--- config.mk ---
export PLATFORM = ihp-sg13g2
export DESIGN_NAME = rr_arb_mux41
export DESIGN_NICKNAME = d
export VERILOG_FILES = /design/src/rtl/rr_arb_mux41.sv
export SDC_FILE = /design/constraint.sdc
export NUM_CORES = 1
export LEC_CHECK = 0
export ABC_CLOCK_PERIOD_IN_PS = 1920
export BUFFER_PORTS_ARGS = -buffer_cell sg13g2_buf_2
export CAP_MARGIN = 10
export CORE_AREA = 20 20 83 86
export CTS_BUF_LIST = sg13g2_buf_4 sg13g2_buf_8
export DETAILED_ROUTE_END_ITERATION = 12
export DIE_AREA = 0 0 103 106
export PLACE_DENSITY = 0.82
export REMOVE_ABC_BUFFERS = 1
export SETUP_SLACK_MARGIN = 0.1
export SYNTH_ARGS = -nofsm -noshare
export SYNTH_HDL_FRONTEND = slang
export SYNTH_SLANG_ARGS = --single-unit
--- constraint.sdc ---
create_clock -name clk -period 1.92 [get_ports clk]
set_input_delay 0.192 -clock clk [delete_from_list [all_inputs] [get_ports clk]]
set_output_delay 0.192 -clock clk [all_outputs]
set_load 0.02 [all_outputs]
--- src/rtl/rr_arb_mux41.sv ---
// Round-robin arbiter sharing one 4:1 mux channel between four requesters,
// with a per-grant transfer budget that only bites while others are waiting.
module rr_arb_mux41 #(
   parameter int WIDTH    = 8,
   parameter int MAX_HOLD = 4
) (
   input  logic             clk,
   input  logic             rst_n,
   input  logic [3:0]       req,
   input  logic [WIDTH-1:0] a,
   input  logic [WIDTH-1:0] b,
   input  logic [WIDTH-1:0] c,
   input  logic [WIDTH-1:0] d,
   input  logic             ready,
   output logic [3:0]       grant,
   output logic [1:0]       sel,
   output logic [WIDTH-1:0] y_data,
   output logic             y_valid,
   output logic             busy
);

   typedef enum logic {S_IDLE, S_GRANT} state_t;

   state_t     r_state;
   logic [3:0] r_grant;
   logic [1:0] r_sel;
   logic [1:0] r_last;
   logic [3:0] r_hold;

   logic       w_xfer;
   logic       w_rel;
   logic [3:0] w_pend;
   logic [2:0] w_pick;
   logic [4:0] w_hold_inc;

   // Returns {found, index} of the first set bit of m searching from s upward, modulo 4.
   function automatic logic [2:0] f_pick(input logic [3:0] m, input logic [1:0] s);
      logic [2:0] r;
      logic [1:0] idx;
      r = 3'b000;
      for (int k = 3; k >= 0; k--) begin
         idx = s + 2'(k);
         if (m[idx]) r = {1'b1, idx};
      end
      return r;
   endfunction

   assign w_pend     = req & ~r_grant;
   assign y_valid    = (r_state == S_GRANT) && req[r_sel];
   assign w_xfer     = y_valid && ready;
   assign w_hold_inc = {1'b0, r_hold} + 5'd1;
   // The owner is masked out of the release search, so it cannot immediately re-win.
   assign w_rel      = !req[r_sel] ||
                       (w_xfer && (w_hold_inc >= 5'(MAX_HOLD)) && (w_pend != 4'b0000));
   assign w_pick     = (r_state == S_IDLE) ? f_pick(req, r_last + 2'd1)
                                           : f_pick(w_pend, r_sel + 2'd1);

   always_ff @(posedge clk) begin
      if (!rst_n) begin
         r_state <= S_IDLE;
         r_grant <= 4'b0000;
         r_sel   <= 2'd0;
         r_last  <= 2'd3;
         r_hold  <= 4'd0;
      end else begin
         case (r_state)
            S_IDLE: begin
               if (w_pick[2]) begin
                  r_state <= S_GRANT;
                  r_grant <= 4'b0001 << w_pick[1:0];
                  r_sel   <= w_pick[1:0];
                  r_hold  <= 4'd0;
               end
            end
            S_GRANT: begin
               if (w_rel) begin
                  r_last <= r_sel;
                  if (w_pick[2]) begin
                     r_grant <= 4'b0001 << w_pick[1:0];
                     r_sel   <= w_pick[1:0];
                     r_hold  <= 4'd0;
                  end else begin
                     r_state <= S_IDLE;
                     r_grant <= 4'b0000;
                  end
               end else if (w_xfer) begin
                  r_hold <= (w_hold_inc >= 5'(MAX_HOLD)) ? 4'(MAX_HOLD) : w_hold_inc[3:0];
               end
            end
            default: r_state <= S_IDLE;
         endcase
      end
   end

   always_comb begin
      y_data = a;
      case (r_sel)
         2'd0: y_data = a;
         2'd1: y_data = b;
         2'd2: y_data = c;
         2'd3: y_data = d;
         default: y_data = a;
      endcase
   end

   assign grant = r_grant;
   assign sel   = r_sel;
   assign busy  = (r_state == S_GRANT);

endmodule

# Word-level counts from Yosys, hierarchy flattened
# Index checks and enable logic that the tools add are counted.
[word_totals]
ff_bits = 13
in_bits = 39
[op_classes]
order_cmp = 10
bitwise_logic = 3
eq_ne = 6
shift = 1
addsub = 9
n_mux = 43
reduce_logical = 10
[op_table]
columns = ["cell", "count"]
rows = [
  ["case mux 8 bit (4 select lines)", 1],
  ["2-to-1 mux 4 bit", 7],
  ["< comparator 2 x 3 -> 1 bit, second input constant", 9],
  ["2-to-1 mux 3 bit", 9],
  ["binary-select mux 1 bit (select 2 bit)", 9],
  ["case mux 4 bit (2 select lines)", 2],
  ["2-to-1 mux 1 bit", 11],
  ["adder 2 x 1 -> 2 bit, second input constant", 4],
  ["adder 2 bit, second input constant", 4],
  ["adder 4 x 1 -> 5 bit, second input constant", 1],
  ["greater-or-equal comparator 5 x 3 -> 1 bit, second input constant", 1],
  ["AND 4 bit", 1],
  ["== test 2 bit, second input constant", 2],
  ["logical AND 1 bit", 4],
  ["2-to-1 mux 2 bit", 2],
  ["inverter 4 bit", 1],
  ["case mux 2 bit (2 select lines)", 1],
  ["AND reduction 2 bit", 2],
  ["nonzero test 4 bit", 1],
  ["left shift 1 x 2 -> 4 bit, first input constant", 1],
  ["inequality test 3 x 1 -> 1 bit, second input constant", 1],
  ["== test 2 x 1 -> 1 bit, second input constant", 1],
  ["zero test 2 bit", 1],
  ["inequality test 2 x 1 -> 1 bit, second input constant", 1],
  ["5 further kinds", 5],
]

# Logic depth before layout (Yosys ltp)
# Gate-level depths: netlist of the first run.
[depth]
depth_word = 13
mapped_depth = 7
ltp_nobuf = 6

# Least setup slack after synthesis of the first run
# Ideal clock, no wire load.
[synth_timing]
kind = "register to output"
from = "reg r_sel[1], in the netlist sel[1]"
to = "out y_data[0]"
slack_ns = 0.731
t_required_ns = 1.728
t_arrival_ns = 0.997
path_stages_with_launch = 4
path_cell_list = "dfrbpq_1 -> buf_8 -> buf_1 -> mux4_1"
[synth_via]
elab_chain_cells = 2
[synth_lines]
columns = ["item", "line_no", "source"]
rows = [
  ["start: declaration", "26", "logic [1:0] r_sel;"],
  ["start signal: assignment", "71", "r_sel <= w_pick[1:0];"],
  ["start signal: assignment", "80", "r_sel <= w_pick[1:0];"],
  ["== test 2 bit (tied with other cells)", "97", "case (r_sel)"],
  ["case mux 8 bit (4 select lines) (*)", "97", ""],
  ["end: declaration", "17", "output logic [WIDTH-1:0] y_data,"],
]
# Mark *: on every way between the ends. The rest lies on a longest branch, timed or not.

# Final worst setup path of the first run
[layout_timing]
from = "reg r_sel[1], in the netlist sel[1]"
to = "out y_data[1]"
# The elaborated chain is that of the path after synthesis.

==> reports/results.ini, run 1 <==
[floorplan]
core_area_sq_um = 3770
io_pins = 55
die_y_microns = 106
die_area_sq_um = 10900
die_w_microns = 103
nWellTaps = 0
std_cell_rows = 16
start_util_pct = 50.7

[sta]
final-max-slew-violation-count = 0
finClkSkew_ns = 0.000861
worstMarginPinSlew_ns = 0.297
min_period_over_period_pct = 80.0
fin_setup_tns_ns = 0
setup_slack_ns = 0.385
fin_crit_ns = 1.54
slew-limit-headroom_pct = 88.2
finalSetupViolations = 0
clock.fmax_mhz = 651
drv_fanout = 0
rsz0062_at_grt = no
final_hold_viol_count = 0

[clock_tree]
cts.clk_slew.worst_paths_ns = 0.05
ctsHoldBuffers = 0
cts_made_buffers = 3
cts_root_buffer = buf_4
cts_setup_buffers = 0
cts.sinks = 13
cts_buffer_depth = 2
clock_latency_ns = 0.17
cts_htree_levels = 1
cts_tree = built
cts.repair.resized = 0

[global_route]
grt-ovfl-total = 0
grt_pass1_wl_microns = 7460
grt_max_degree = 9
antenna_found_initial = 0
track_usage_pct = 6.32
grt_pass1_vias = 1059

[critical_path]
worstPathMaxFanout = 6
crit_type = reg -> out
worstSetupEndpointType = primary output
slowest_stage = mux4_1
crit_top_cell = buf_1
worstPathRequired_ns = 1.73
cp_data_arrival_time_ns = 1.34
startpoint_type = flop
critical-path-max-stage-delay_ns = 0.31
path_cells = buf_1, buf_1, mux4_1, buf_2

[routing]
routed_wirelength_microns = 4950
drt_iter0_drc = 105
metal2Wirelength_microns = 3290
drt-pass1-iter-count = 4
vias_per_cell = 5.89
detail-route-antenna-nets = 0
wire_per_inst_microns = 25.5
drc_errors = 0
vias = 1143
metal4_length_microns = 148
wl_metal3_microns = 1520

[place]
placed_area_sq_um = 2480
hpwl_microns = 4310
place_congestion = 0.475
pre_cts_slack_ns = 0.558
port_buffers = 54

[min_path]
hold_class = in -> reg

[synthesis]
synth_seq_cells = 13
syn_avg_cell_area_sq_um = 15.5
synth_compound_area_share_pct = 17.1
synth_cell_types = 24
synth-xor-area-share_pct = 0
synth_comb_area_leader = simple AND/OR/NAND/NOR gates
synth_simple_gate_area_share_pct = 23.0
yosys_warnings = 1
synthCells = 123
synth_area_sq_um = 1910
ys_seq_area_share_pct = 33.3
muxShareOfSynthArea_pct = 20.8

[finish]
finalInstanceArea_sq_um = 2530
diodes = 0
area_growth_pct = 32.3
final_net_count = 234
final_core_util_pct = 67.0
layout-drive-gt1-share_pct = 30.4
fillers = 201

[pwr]
vdd_drop_max_uv = 2330
leakage_uw = 0.0911
powerDensity_nw_per_um2 = 316

[outcome]
run_status = complete, no violations

[run]
drv_cap = 0

[state kept, by name, summed over array words and instances, names as in the netlist]
signal / cells
busy: 1
r_hold: 4
r_last: 2
sel: 2
grant: 4
[worst max-delay path, delay by kind of cell (launching register included)]
kind	cells	cell delay, ns
flops	1	0.26
buf+inv	3	0.60
mux	1	0.31
[report_power, final]
part           switching, uW  internal [uW]  total [uW]
clock                   58.3           59.2         118
sequential              14.4            390         405
combinational            137            140         277
[final timing paths]
check                               start   endpoint  slack [ns]  cells after the start
worst max-delay path               sel[1]  y_data[1]        0.38                      4
worst min-delay path                rst_n  r_last[1]        0.20                      2
worst max register to register   grant[3]   grant[2]        0.59                      6
worst min register to register  r_hold[3]  r_hold[3]        0.28                      2
[synthesized netlist by cell type]
master / number / area share (%)
nand2b_1: 8 / 3.8
o21ai_1: 9 / 4.3
or2_1: 2 / 0.95
a22oi_1: 6 / 3.4
buf_8: 1 / 1.2
nor3_1: 3 / 1.4
nand3b_1: 2 / 1.3
dfrbpq_1: 13 / 33
nor2_1: 10 / 3.8
and2_1: 2 / 0.95
inv_1: 11 / 3.1
mux4_1: 9 / 18
mux2_1: 3 / 2.8
nand2_1: 11 / 4.2
buf_1: 3 / 1.1
tiehi: 1 / 0.38
a221oi_1: 2 / 1.5
nor2b_1: 5 / 2.4
and2_2: 1 / 0.57
nor4_1: 2 / 1.1
nand2b_2: 1 / 0.76
a21o_1: 4 / 2.7
nand4_1: 3 / 1.7
a21oi_1: 11 / 5.2
[cell usage in the layout (no fill, tap or decap)]
cell and count:
nor2b_1 5, nand3b_1 2, nand2b_2 1, a21o_1 4, nor3_1 3, and2_1 2
inv_1 12, o21ai_1 9, dfrbpq_1 13, a21oi_1 11, nor2_1 10, tiehi 13
nor4_1 2, and2_2 1, buf_1 5, or2_1 2, nand4_1 3, mux4_1 9
mux2_1 3, a221oi_1 2, buf_4 3, a22oi_1 6, nand2_1 11, nand2b_1 8
buf_2 54
[stage by stage]
step	hold WS, ns	instances	total power (uW)
floorplan	0.255	131	586
global placement	0.267	190	676
detailed placement	0.278	190	684
CTS	0.200	194	801
global route	0.213	194	836
finish	0.201	194	799
[area by class of cell]
| cell class | instances | area, sq um | area share, % |
|---|---|---|---|
| tie | 13 | 94.3 | 3.73 |
| timing repair buffer | 59 | 526 | 20.8 |
| multi-input combinational | 94 | 1160 | 46.0 |
| clock buffer | 3 | 43.5 | 1.72 |
| sequential | 13 | 637 | 25.2 |
| clock inverter | 1 | 5.44 | 0.215 |
| inverter | 11 | 59.9 | 2.37 |
[per-layer routing]
metal   global-route usage [%]  up-vias  part of all wire (%)
Metal1                       -      595                     -
Metal2                    20.1      516                    66
Metal3                    7.21       32                    31
Metal4                       0        0                   3.0
Metal5                       0        -                     0
[logic make-up (layout without fill, tap and decap cells)]
kind of cell           count (synthesis)  after routing
buffers and inverters                 15             74
flip-flops                            13             13
AO/OA/AOI/OAI                         32             32
AND/OR/NAND/NOR                       50             50
other                                  1             13
multiplexers                          12             12
Power figures use the tool's default switching activity.
==> run 2: changes to the inputs <==
--- a/config.mk
+++ b/config.mk
@@ -5,14 +5,15 @@
 export SDC_FILE = /design/constraint.sdc
 export NUM_CORES = 1
 export LEC_CHECK = 0
-export ABC_CLOCK_PERIOD_IN_PS = 1920
+export ABC_AREA = 1
+export ABC_CLOCK_PERIOD_IN_PS = 1200
 export BUFFER_PORTS_ARGS = -buffer_cell sg13g2_buf_2
 export CAP_MARGIN = 10
-export CORE_AREA = 20 20 83 86
+export CORE_MARGIN = 20
+export CORE_UTILIZATION = 47
 export CTS_BUF_LIST = sg13g2_buf_4 sg13g2_buf_8
 export DETAILED_ROUTE_END_ITERATION = 12
-export DIE_AREA = 0 0 103 106
-export PLACE_DENSITY = 0.82
+export PLACE_DENSITY = 0.79
 export REMOVE_ABC_BUFFERS = 1
 export SETUP_SLACK_MARGIN = 0.1
 export SYNTH_ARGS = -nofsm -noshare
==> constraint.sdc (replaced) <==
create_clock -name clk -period 1.2 [get_ports clk]
set_input_delay 0.12 -clock clk [delete_from_list [all_inputs] [get_ports clk]]
set_output_delay 0.12 -clock clk [all_outputs]
set_load 0.02 [all_outputs]
==> reports/results.ini, run 2 <==
[place]
place_congestion = 0.574  ; +21%
hpwl_microns = 5110  ; +19%
placed_area_sq_um = 2980  ; +20%
port_buffers = 54  ; unchanged

[floorplan]
die_area_sq_um = 12000  ; +10%
die_y_microns = 110  ; +3.4%
start_util_pct = 51.3  ; +0.59 points
std_cell_rows = 17  ; +1
io_pins = 55  ; unchanged
die_w_microns = 110  ; +6.4%
core_area_sq_um = 4440  ; +18%
nWellTaps = 0  ; unchanged

[synthesis]
synth_comb_area_leader = simple AND/OR/NAND/NOR gates
syn_avg_cell_area_sq_um = 11.2  ; -28%
synth_top_area_share_pct = 28.0  ; -5.3 points
synth_cell_types = 24  ; unchanged
synth_area_leaders = dfrbpq_1 (28%), nand2_1 (18%), nand3_1 (8.4%)
synthFlopType = dfrbpq_1
synth_simple_gate_area_share_pct = 41.8  ; +19 points
synth_compound_area_share_pct = 17.2  ; +0.13 points
synth-xor-area-share_pct = 1.91  ; +1.9 points
muxShareOfSynthArea_pct = 0  ; -21 points
synthCells = 204  ; +66%
ys_seq_area_share_pct = 28.0  ; -5.3 points
synth.top_cells.by_count = nand2_1 (56), inv_1 (25), nand3_1 (21)
synth_area_sq_um = 2280  ; +19%
synth.most_common_cell = nand2_1
yosys_warnings = 1  ; unchanged
synth_top_area_cell = dfrbpq_1
synth_seq_cells = 13  ; unchanged

[global_route]
antenna_found_initial = 0  ; unchanged
grt_pass1_wl_microns = 9690  ; +30%
grt-ovfl-total = 0  ; unchanged
grt_pass1_vias = 1590  ; +50%
grt_max_degree = 9  ; unchanged
track_usage_pct = 7.05  ; +0.73 points

[finish]
final_core_util_pct = 75.1  ; +8.1 points
diodes = 0  ; unchanged
finalInstanceArea_sq_um = 3340  ; +32%
final_common_cell = buf_2
fillers = 226  ; +12%
final_cell_mix = buf_2 (62), nand2_1 (46), buf_1 (26)
final_net_count = 351  ; +50%
layout-drive-gt1-share_pct = 38.3  ; +7.9 points
area_growth_pct = 46.5

[clock_tree]
cts_root_buffer = buf_4
ctsHoldBuffers = 0  ; unchanged
cts_made_buffers = 3  ; unchanged
clock_latency_ns = 0.17  ; about the same
cts_buffer_depth = 2  ; unchanged
cts_htree_levels = 1  ; unchanged
cts_tree = built
cts.clk_slew.worst_paths_ns = 0.05  ; about the same
cts.sinks = 13  ; unchanged

[critical_path]
cp_data_arrival_time_ns = 1.37  ; +0.03 ns
startpoint_type = flop
r2r_end = sel[0]
worstPathRequired_ns = 1.26  ; -0.47 ns
worstSetupEndpointType = flop
crit_top_cell = nand2_2
critical-path-max-stage-delay_ns = 0.21  ; -0.10 ns
slowest_stage = dfrbpq_2
regToRegSetupSlack_ns = -0.11  ; -0.70 ns
cp_top_family = simple AND/OR/NAND/NOR gates
r2r_cells = 13  ; +7
crit_type = reg -> reg
r2r_start = sel[0]
timing.critical_path.buf_inv = 4  ; +1
path_cells = buf_8, buf_8, nor2_2, nand2_2, nand2_2, nor2_2, nor2_2, nand2_2, nand2_2, buf_2, inv_4, o21ai_1, a21oi_2
worstPathMaxFanout = 5  ; -1

[pwr]
leakage_uw = 0.0904  ; -0.79%
powerDensity_nw_per_um2 = 955  ; +200%
vdd_drop_max_uv = 16800  ; +620%

[routing]
drc_errors = 0  ; unchanged
wire_per_inst_microns = 20.9  ; -18%
vias_per_cell = 5.41  ; -8.3%
drt_iter0_drc = 145  ; +38%
routed_wirelength_microns = 6490  ; +31%
detail-route-antenna-nets = 0  ; unchanged
drt-pass1-iter-count = 4  ; unchanged
vias = 1681  ; +47%

[min_path]
hold_class = in -> reg
holdCritStartpoint = rst_n
holdPathEnd = r_hold[1]
whs_path_depth = 3  ; +1

[sta]
rsz0062_at_grt = yes
finClkSkew_ns = 0.00128  ; +0.000418 ns
finalSetupViolations = 12  ; +12
setup_slack_ns = -0.113  ; -0.497 ns
fin_crit_ns = 1.31
clock.fmax_mhz = 762
min_period_over_period_pct = 109
slew-limit-headroom_pct = 92.9  ; +4.7 points
worstMarginPinSlew_ns = 0.179  ; -0.118 ns
drv_fanout = 0  ; unchanged
final_hold_viol_count = 0  ; unchanged
final-max-slew-violation-count = 0  ; unchanged

[outcome]
violations = negative setup slack
run_status = finished with violations

[run]
drv_cap = 0  ; unchanged

## run 2: layer usage
layer | GRT usage [%] | vias to the layer above | routed length [microns]
Metal2 | 17.5 | 747 | 3310
Metal4 | 0 | 2 | 224
Metal5 | 0 | - | 5
Metal3 | 11.5 | 59 | 2960
Metal1 | - | 873 | -
## run 2: how the worst max path moves through the flow
stage	cells after the start	endpoint	start	slack (ns)
2_1_floorplan	11	sel[0]	sel[0]	-0.06
3_3_place_gp	8	grant[3]	sel[1]	-0.02
3_5_place_dp	11	grant[0]	req[2]	-0.06
4_1_cts	11	r_hold[1]	r_last[0]	-0.01
5_1_grt	12	r_hold[1]	r_last[0]	-0.17
6_report	13	sel[0]	sel[0]	-0.11
## run 2: final cells by class
| cell class | count | area, sq um | area share (%) |
|---|---|---|---|
| inverter | 30 | 181 | 5.44 |
| sequential | 13 | 648 | 19.4 |
| multi-input combinational | 157 | 1470 | 44.1 |
| tie | 13 | 94.3 | 2.83 |
| clock buffer | 3 | 43.5 | 1.31 |
| clock inverter | 1 | 5.44 | 0.163 |
| timing repair buffer | 94 | 893 | 26.8 |
## run 2: timing repair
| item | in CTS | in global routing |
|---|---|---|
| setup buffers | 6 | 12 |
| setup endpoints to repair | 19 | 22 |
| pin swaps | 11 | 22 |
| resized for setup | 18 | 26 |
## run 2: kinds of logic after synthesis
family / Yosys count
flops: 13
simple gates: 115
xor+xnor: 3
other cells: 1
buf+inv: 33
compound gates: 39
## run 2: worst min-delay path, stage by stage
cell	delay [ns]
buf_2	0.08
o21ai_1	0.05
a21oi_1	0.03
## run 2: where the power goes
group	internal, uW	switching [uW]
Combinational	912	1230
Sequential	761	102
Clock	94.7	90.4
Total	1770	1420
## run 2: through the flow
stage | total power (uW) | setup slack [ns] | hold slack (ns) | instances | setup TNS, ns
final | 3190 | -0.113 | 0.127 | 311 | -0.672
after global routing | 3410 | -0.174 | 0.132 | 311 | -1.62
after CTS | 2930 | -0.0106 | 0.122 | 299 | -0.0306
after detailed placement | 2630 | -0.0572 | 0.279 | 289 | -0.124
after global placement | 2600 | -0.0240 | 0.284 | 289 | -0.0240
after floorplan | 1940 | -0.0563 | 0.207 | 213 | -0.343
==> run 3: changes to the inputs <==
--- a/config.mk
+++ b/config.mk
@@ -9,11 +9,13 @@
 export ABC_CLOCK_PERIOD_IN_PS = 1200
 export BUFFER_PORTS_ARGS = -buffer_cell sg13g2_buf_2
 export CAP_MARGIN = 10
+export CELL_PAD_IN_SITES_DETAIL_PLACEMENT = 1
+export CELL_PAD_IN_SITES_GLOBAL_PLACEMENT = 1
 export CORE_MARGIN = 20
-export CORE_UTILIZATION = 47
+export CORE_UTILIZATION = 33
 export CTS_BUF_LIST = sg13g2_buf_4 sg13g2_buf_8
 export DETAILED_ROUTE_END_ITERATION = 12
-export PLACE_DENSITY = 0.79
+export PLACE_DENSITY = 0.78
 export REMOVE_ABC_BUFFERS = 1
 export SETUP_SLACK_MARGIN = 0.1
 export SYNTH_ARGS = -nofsm -noshare
==> reports/results.ini, run 3 (synthesis gave the netlist of run 2 again) <==
[outcome]
run_status = finished with violations
violations = negative setup slack

[sta]
final-max-slew-violation-count = 0  ; unchanged
rsz0062_at_grt = yes
setup_slack_ns = -0.0526  ; +0.0602 ns
worstMarginPinSlew_ns = 0.187  ; +0.00804 ns
fin_crit_ns = 1.25  ; -0.0602 ns
fin_setup_tns_ns = -0.158  ; +0.514 ns
whs_ns = 0.125  ; -0.00221 ns
slew-limit-headroom_pct = 92.6  ; -0.32 points
final_hold_viol_count = 0  ; unchanged
min_period_over_period_pct = 104  ; -5.0 points
finalSetupViolations = 6  ; -6
drv_fanout = 0  ; unchanged
finClkSkew_ns = 0.00266  ; +0.00138 ns
clock.fmax_mhz = 798  ; +4.8%

[critical_path]
regToRegSetupSlack_ns = -0.05  ; +0.06 ns
r2r_start = r_last[0]
startpoint_type = flop
crit_top_cell = nand2_2
path_cells = buf_8, o21ai_1, nor2_1, nand2_2, nand2_2, o21ai_1, nand2_2, buf_1, nor2_2, nand2_2, a21oi_2
cp.depth = 11  ; -2
worst_setup_path_startpoint = r_last[0]
worstPathMaxFanout = 7  ; +2
slowest_stage = dfrbpq_2
cp_data_arrival_time_ns = 1.31  ; -0.06 ns
worstPathRequired_ns = 1.26  ; about the same
cp_top_family = simple AND/OR/NAND/NOR gates
worstSetupEndpointType = flop
timing.critical_path.buf_inv = 2  ; -2
r2r_cells = 11  ; -2
crit_type = reg -> reg
critical-path-max-stage-delay_ns = 0.20  ; about the same

[routing]
wl_metal3_microns = 2720  ; -8.0%
vias_per_cell = 5.27  ; -2.6%
drc_errors = 0  ; unchanged
drt-pass1-iter-count = 4  ; unchanged
drt_iter0_drc = 55  ; -62%
routed_wirelength_microns = 7040  ; +8.4%
metal4_length_microns = 81  ; -64%
detail-route-antenna-nets = 0  ; unchanged
wire_per_inst_microns = 22.3  ; +7.1%
vias = 1659  ; -1.3%
metal2Wirelength_microns = 4240  ; +28%

[pwr]
vdd_drop_max_uv = 11000  ; -34%
leakage_uw = 0.178  ; +97%
powerDensity_nw_per_um2 = 970  ; +1.6%

[place]
port_buffers = 54  ; unchanged
dp_cells = 295  ; +2.1%
place_congestion = 0.577  ; +0.44%
hpwl_microns = 5860  ; +15%

[clock_tree]
cts_made_buffers = 3  ; unchanged
cts_htree_levels = 1  ; unchanged
clock_latency_ns = 0.18  ; about the same
cts_buffer_depth = 2  ; unchanged
ctsHoldBuffers = 0  ; unchanged
cts.sinks = 13  ; unchanged
cts_tree = built
cts.clk_slew.worst_paths_ns = 0.05  ; about the same
cts_root_buffer = buf_4

[global_route]
grtUsagemetal2_pct = 18.2  ; +0.68 points
track_usage_pct = 6.37  ; -0.68 points
gr-usage-metal4_pct = 0.123  ; +0.12 points
busiest_layer = Metal2
grt_util_metal3_pct = 8.47  ; -3.0 points
grt-ovfl-total = 0  ; unchanged
grt_max_degree = 9  ; unchanged
antenna_found_initial = 0  ; unchanged
grt_pass1_wl_microns = 11200  ; +15%
grt_pass1_vias = 1716  ; +7.9%

[finish]
final_cells = 315  ; +1.3%
diodes = 0  ; unchanged
final_cell_mix = buf_2 (61), nand2_1 (47), buf_1 (31)
final_net_count = 355  ; +1.1%
area_growth_pct = 46.5  ; unchanged
layout-drive-gt1-share_pct = 34.3  ; -4.0 points
final_core_util_pct = 50.9  ; -24 points
final_common_cell = buf_2

[floorplan]
start_util_pct = 34.7  ; -17 points
nWellTaps = 0  ; unchanged
io_pins = 55  ; unchanged
std_cell_rows = 21  ; +4
die_w_microns = 123  ; +12%
die_y_microns = 123  ; +12%
die_area_sq_um = 15100  ; +26%
core_area_sq_um = 6550  ; +48%

[run]
drv_cap = 0  ; unchanged

[min_path]
holdCritStartpoint = rst_n
hold_class = in -> reg
whs_path_depth = 3  ; unchanged

## run 3: worst reg2reg max path, delay by kind of cell (launching register included)
family                 cells  stage delay [ns]
AND/OR/NAND/NOR            6             0.43
flip-flops                 1             0.20
buffers and inverters      2             0.19
AO/OA/AOI/OAI              3             0.30
## run 3: metal layers
layer / part of all wire [%] / up-vias
Metal1: - / 885
Metal2: 60 / 749
Metal3: 39 / 25
Metal4: 1.2 / 0
Metal5: 0 / -
## run 3: cell type report
| cell class | instances | area (sq um) |
|---|---|---|
| fillers | 552 | 3220 |
| multi-input cells | 157 | 1450 |
| repair buffers | 98 | 920 |
| flip-flops and latches | 13 | 640 |
| inverters | 30 | 185 |
| tie cells | 13 | 94.3 |
| clock buffers | 3 | 43.5 |
| clock inverters | 1 | 5.44 |
## run 3: path summary, 6_finish.rpt
path | endpoint
max | grant[0]
min | r_hold[1]
max reg2reg | grant[0]
min reg2reg | r_hold[1]
## run 3: report_power, final
part	switching, uW	total [uW]	internal (uW)
clock	98.9	194	94.9
combinational	1280	2220	943
sequential	73.2	823	749
## run 3: through the flow
step,total power [uW],setup slack [ns],cell area [sq um]
after floorplan,1940,-0.0563,2290
final,3240,-0.0526,3340
after global placement,2660,-0.000308,3010
after CTS,3100,-0.0149,3230
after global routing,3490,-0.186,3340
after detailed placement,2690,-0.0494,3010
## run 3: repair_timing
action,4_1_cts,5_1_grt
gates cloned,0,0
resized for setup,24,11
setup buffers,8,8
pin swaps,20,9
endpoints found under the setup margin,19,22
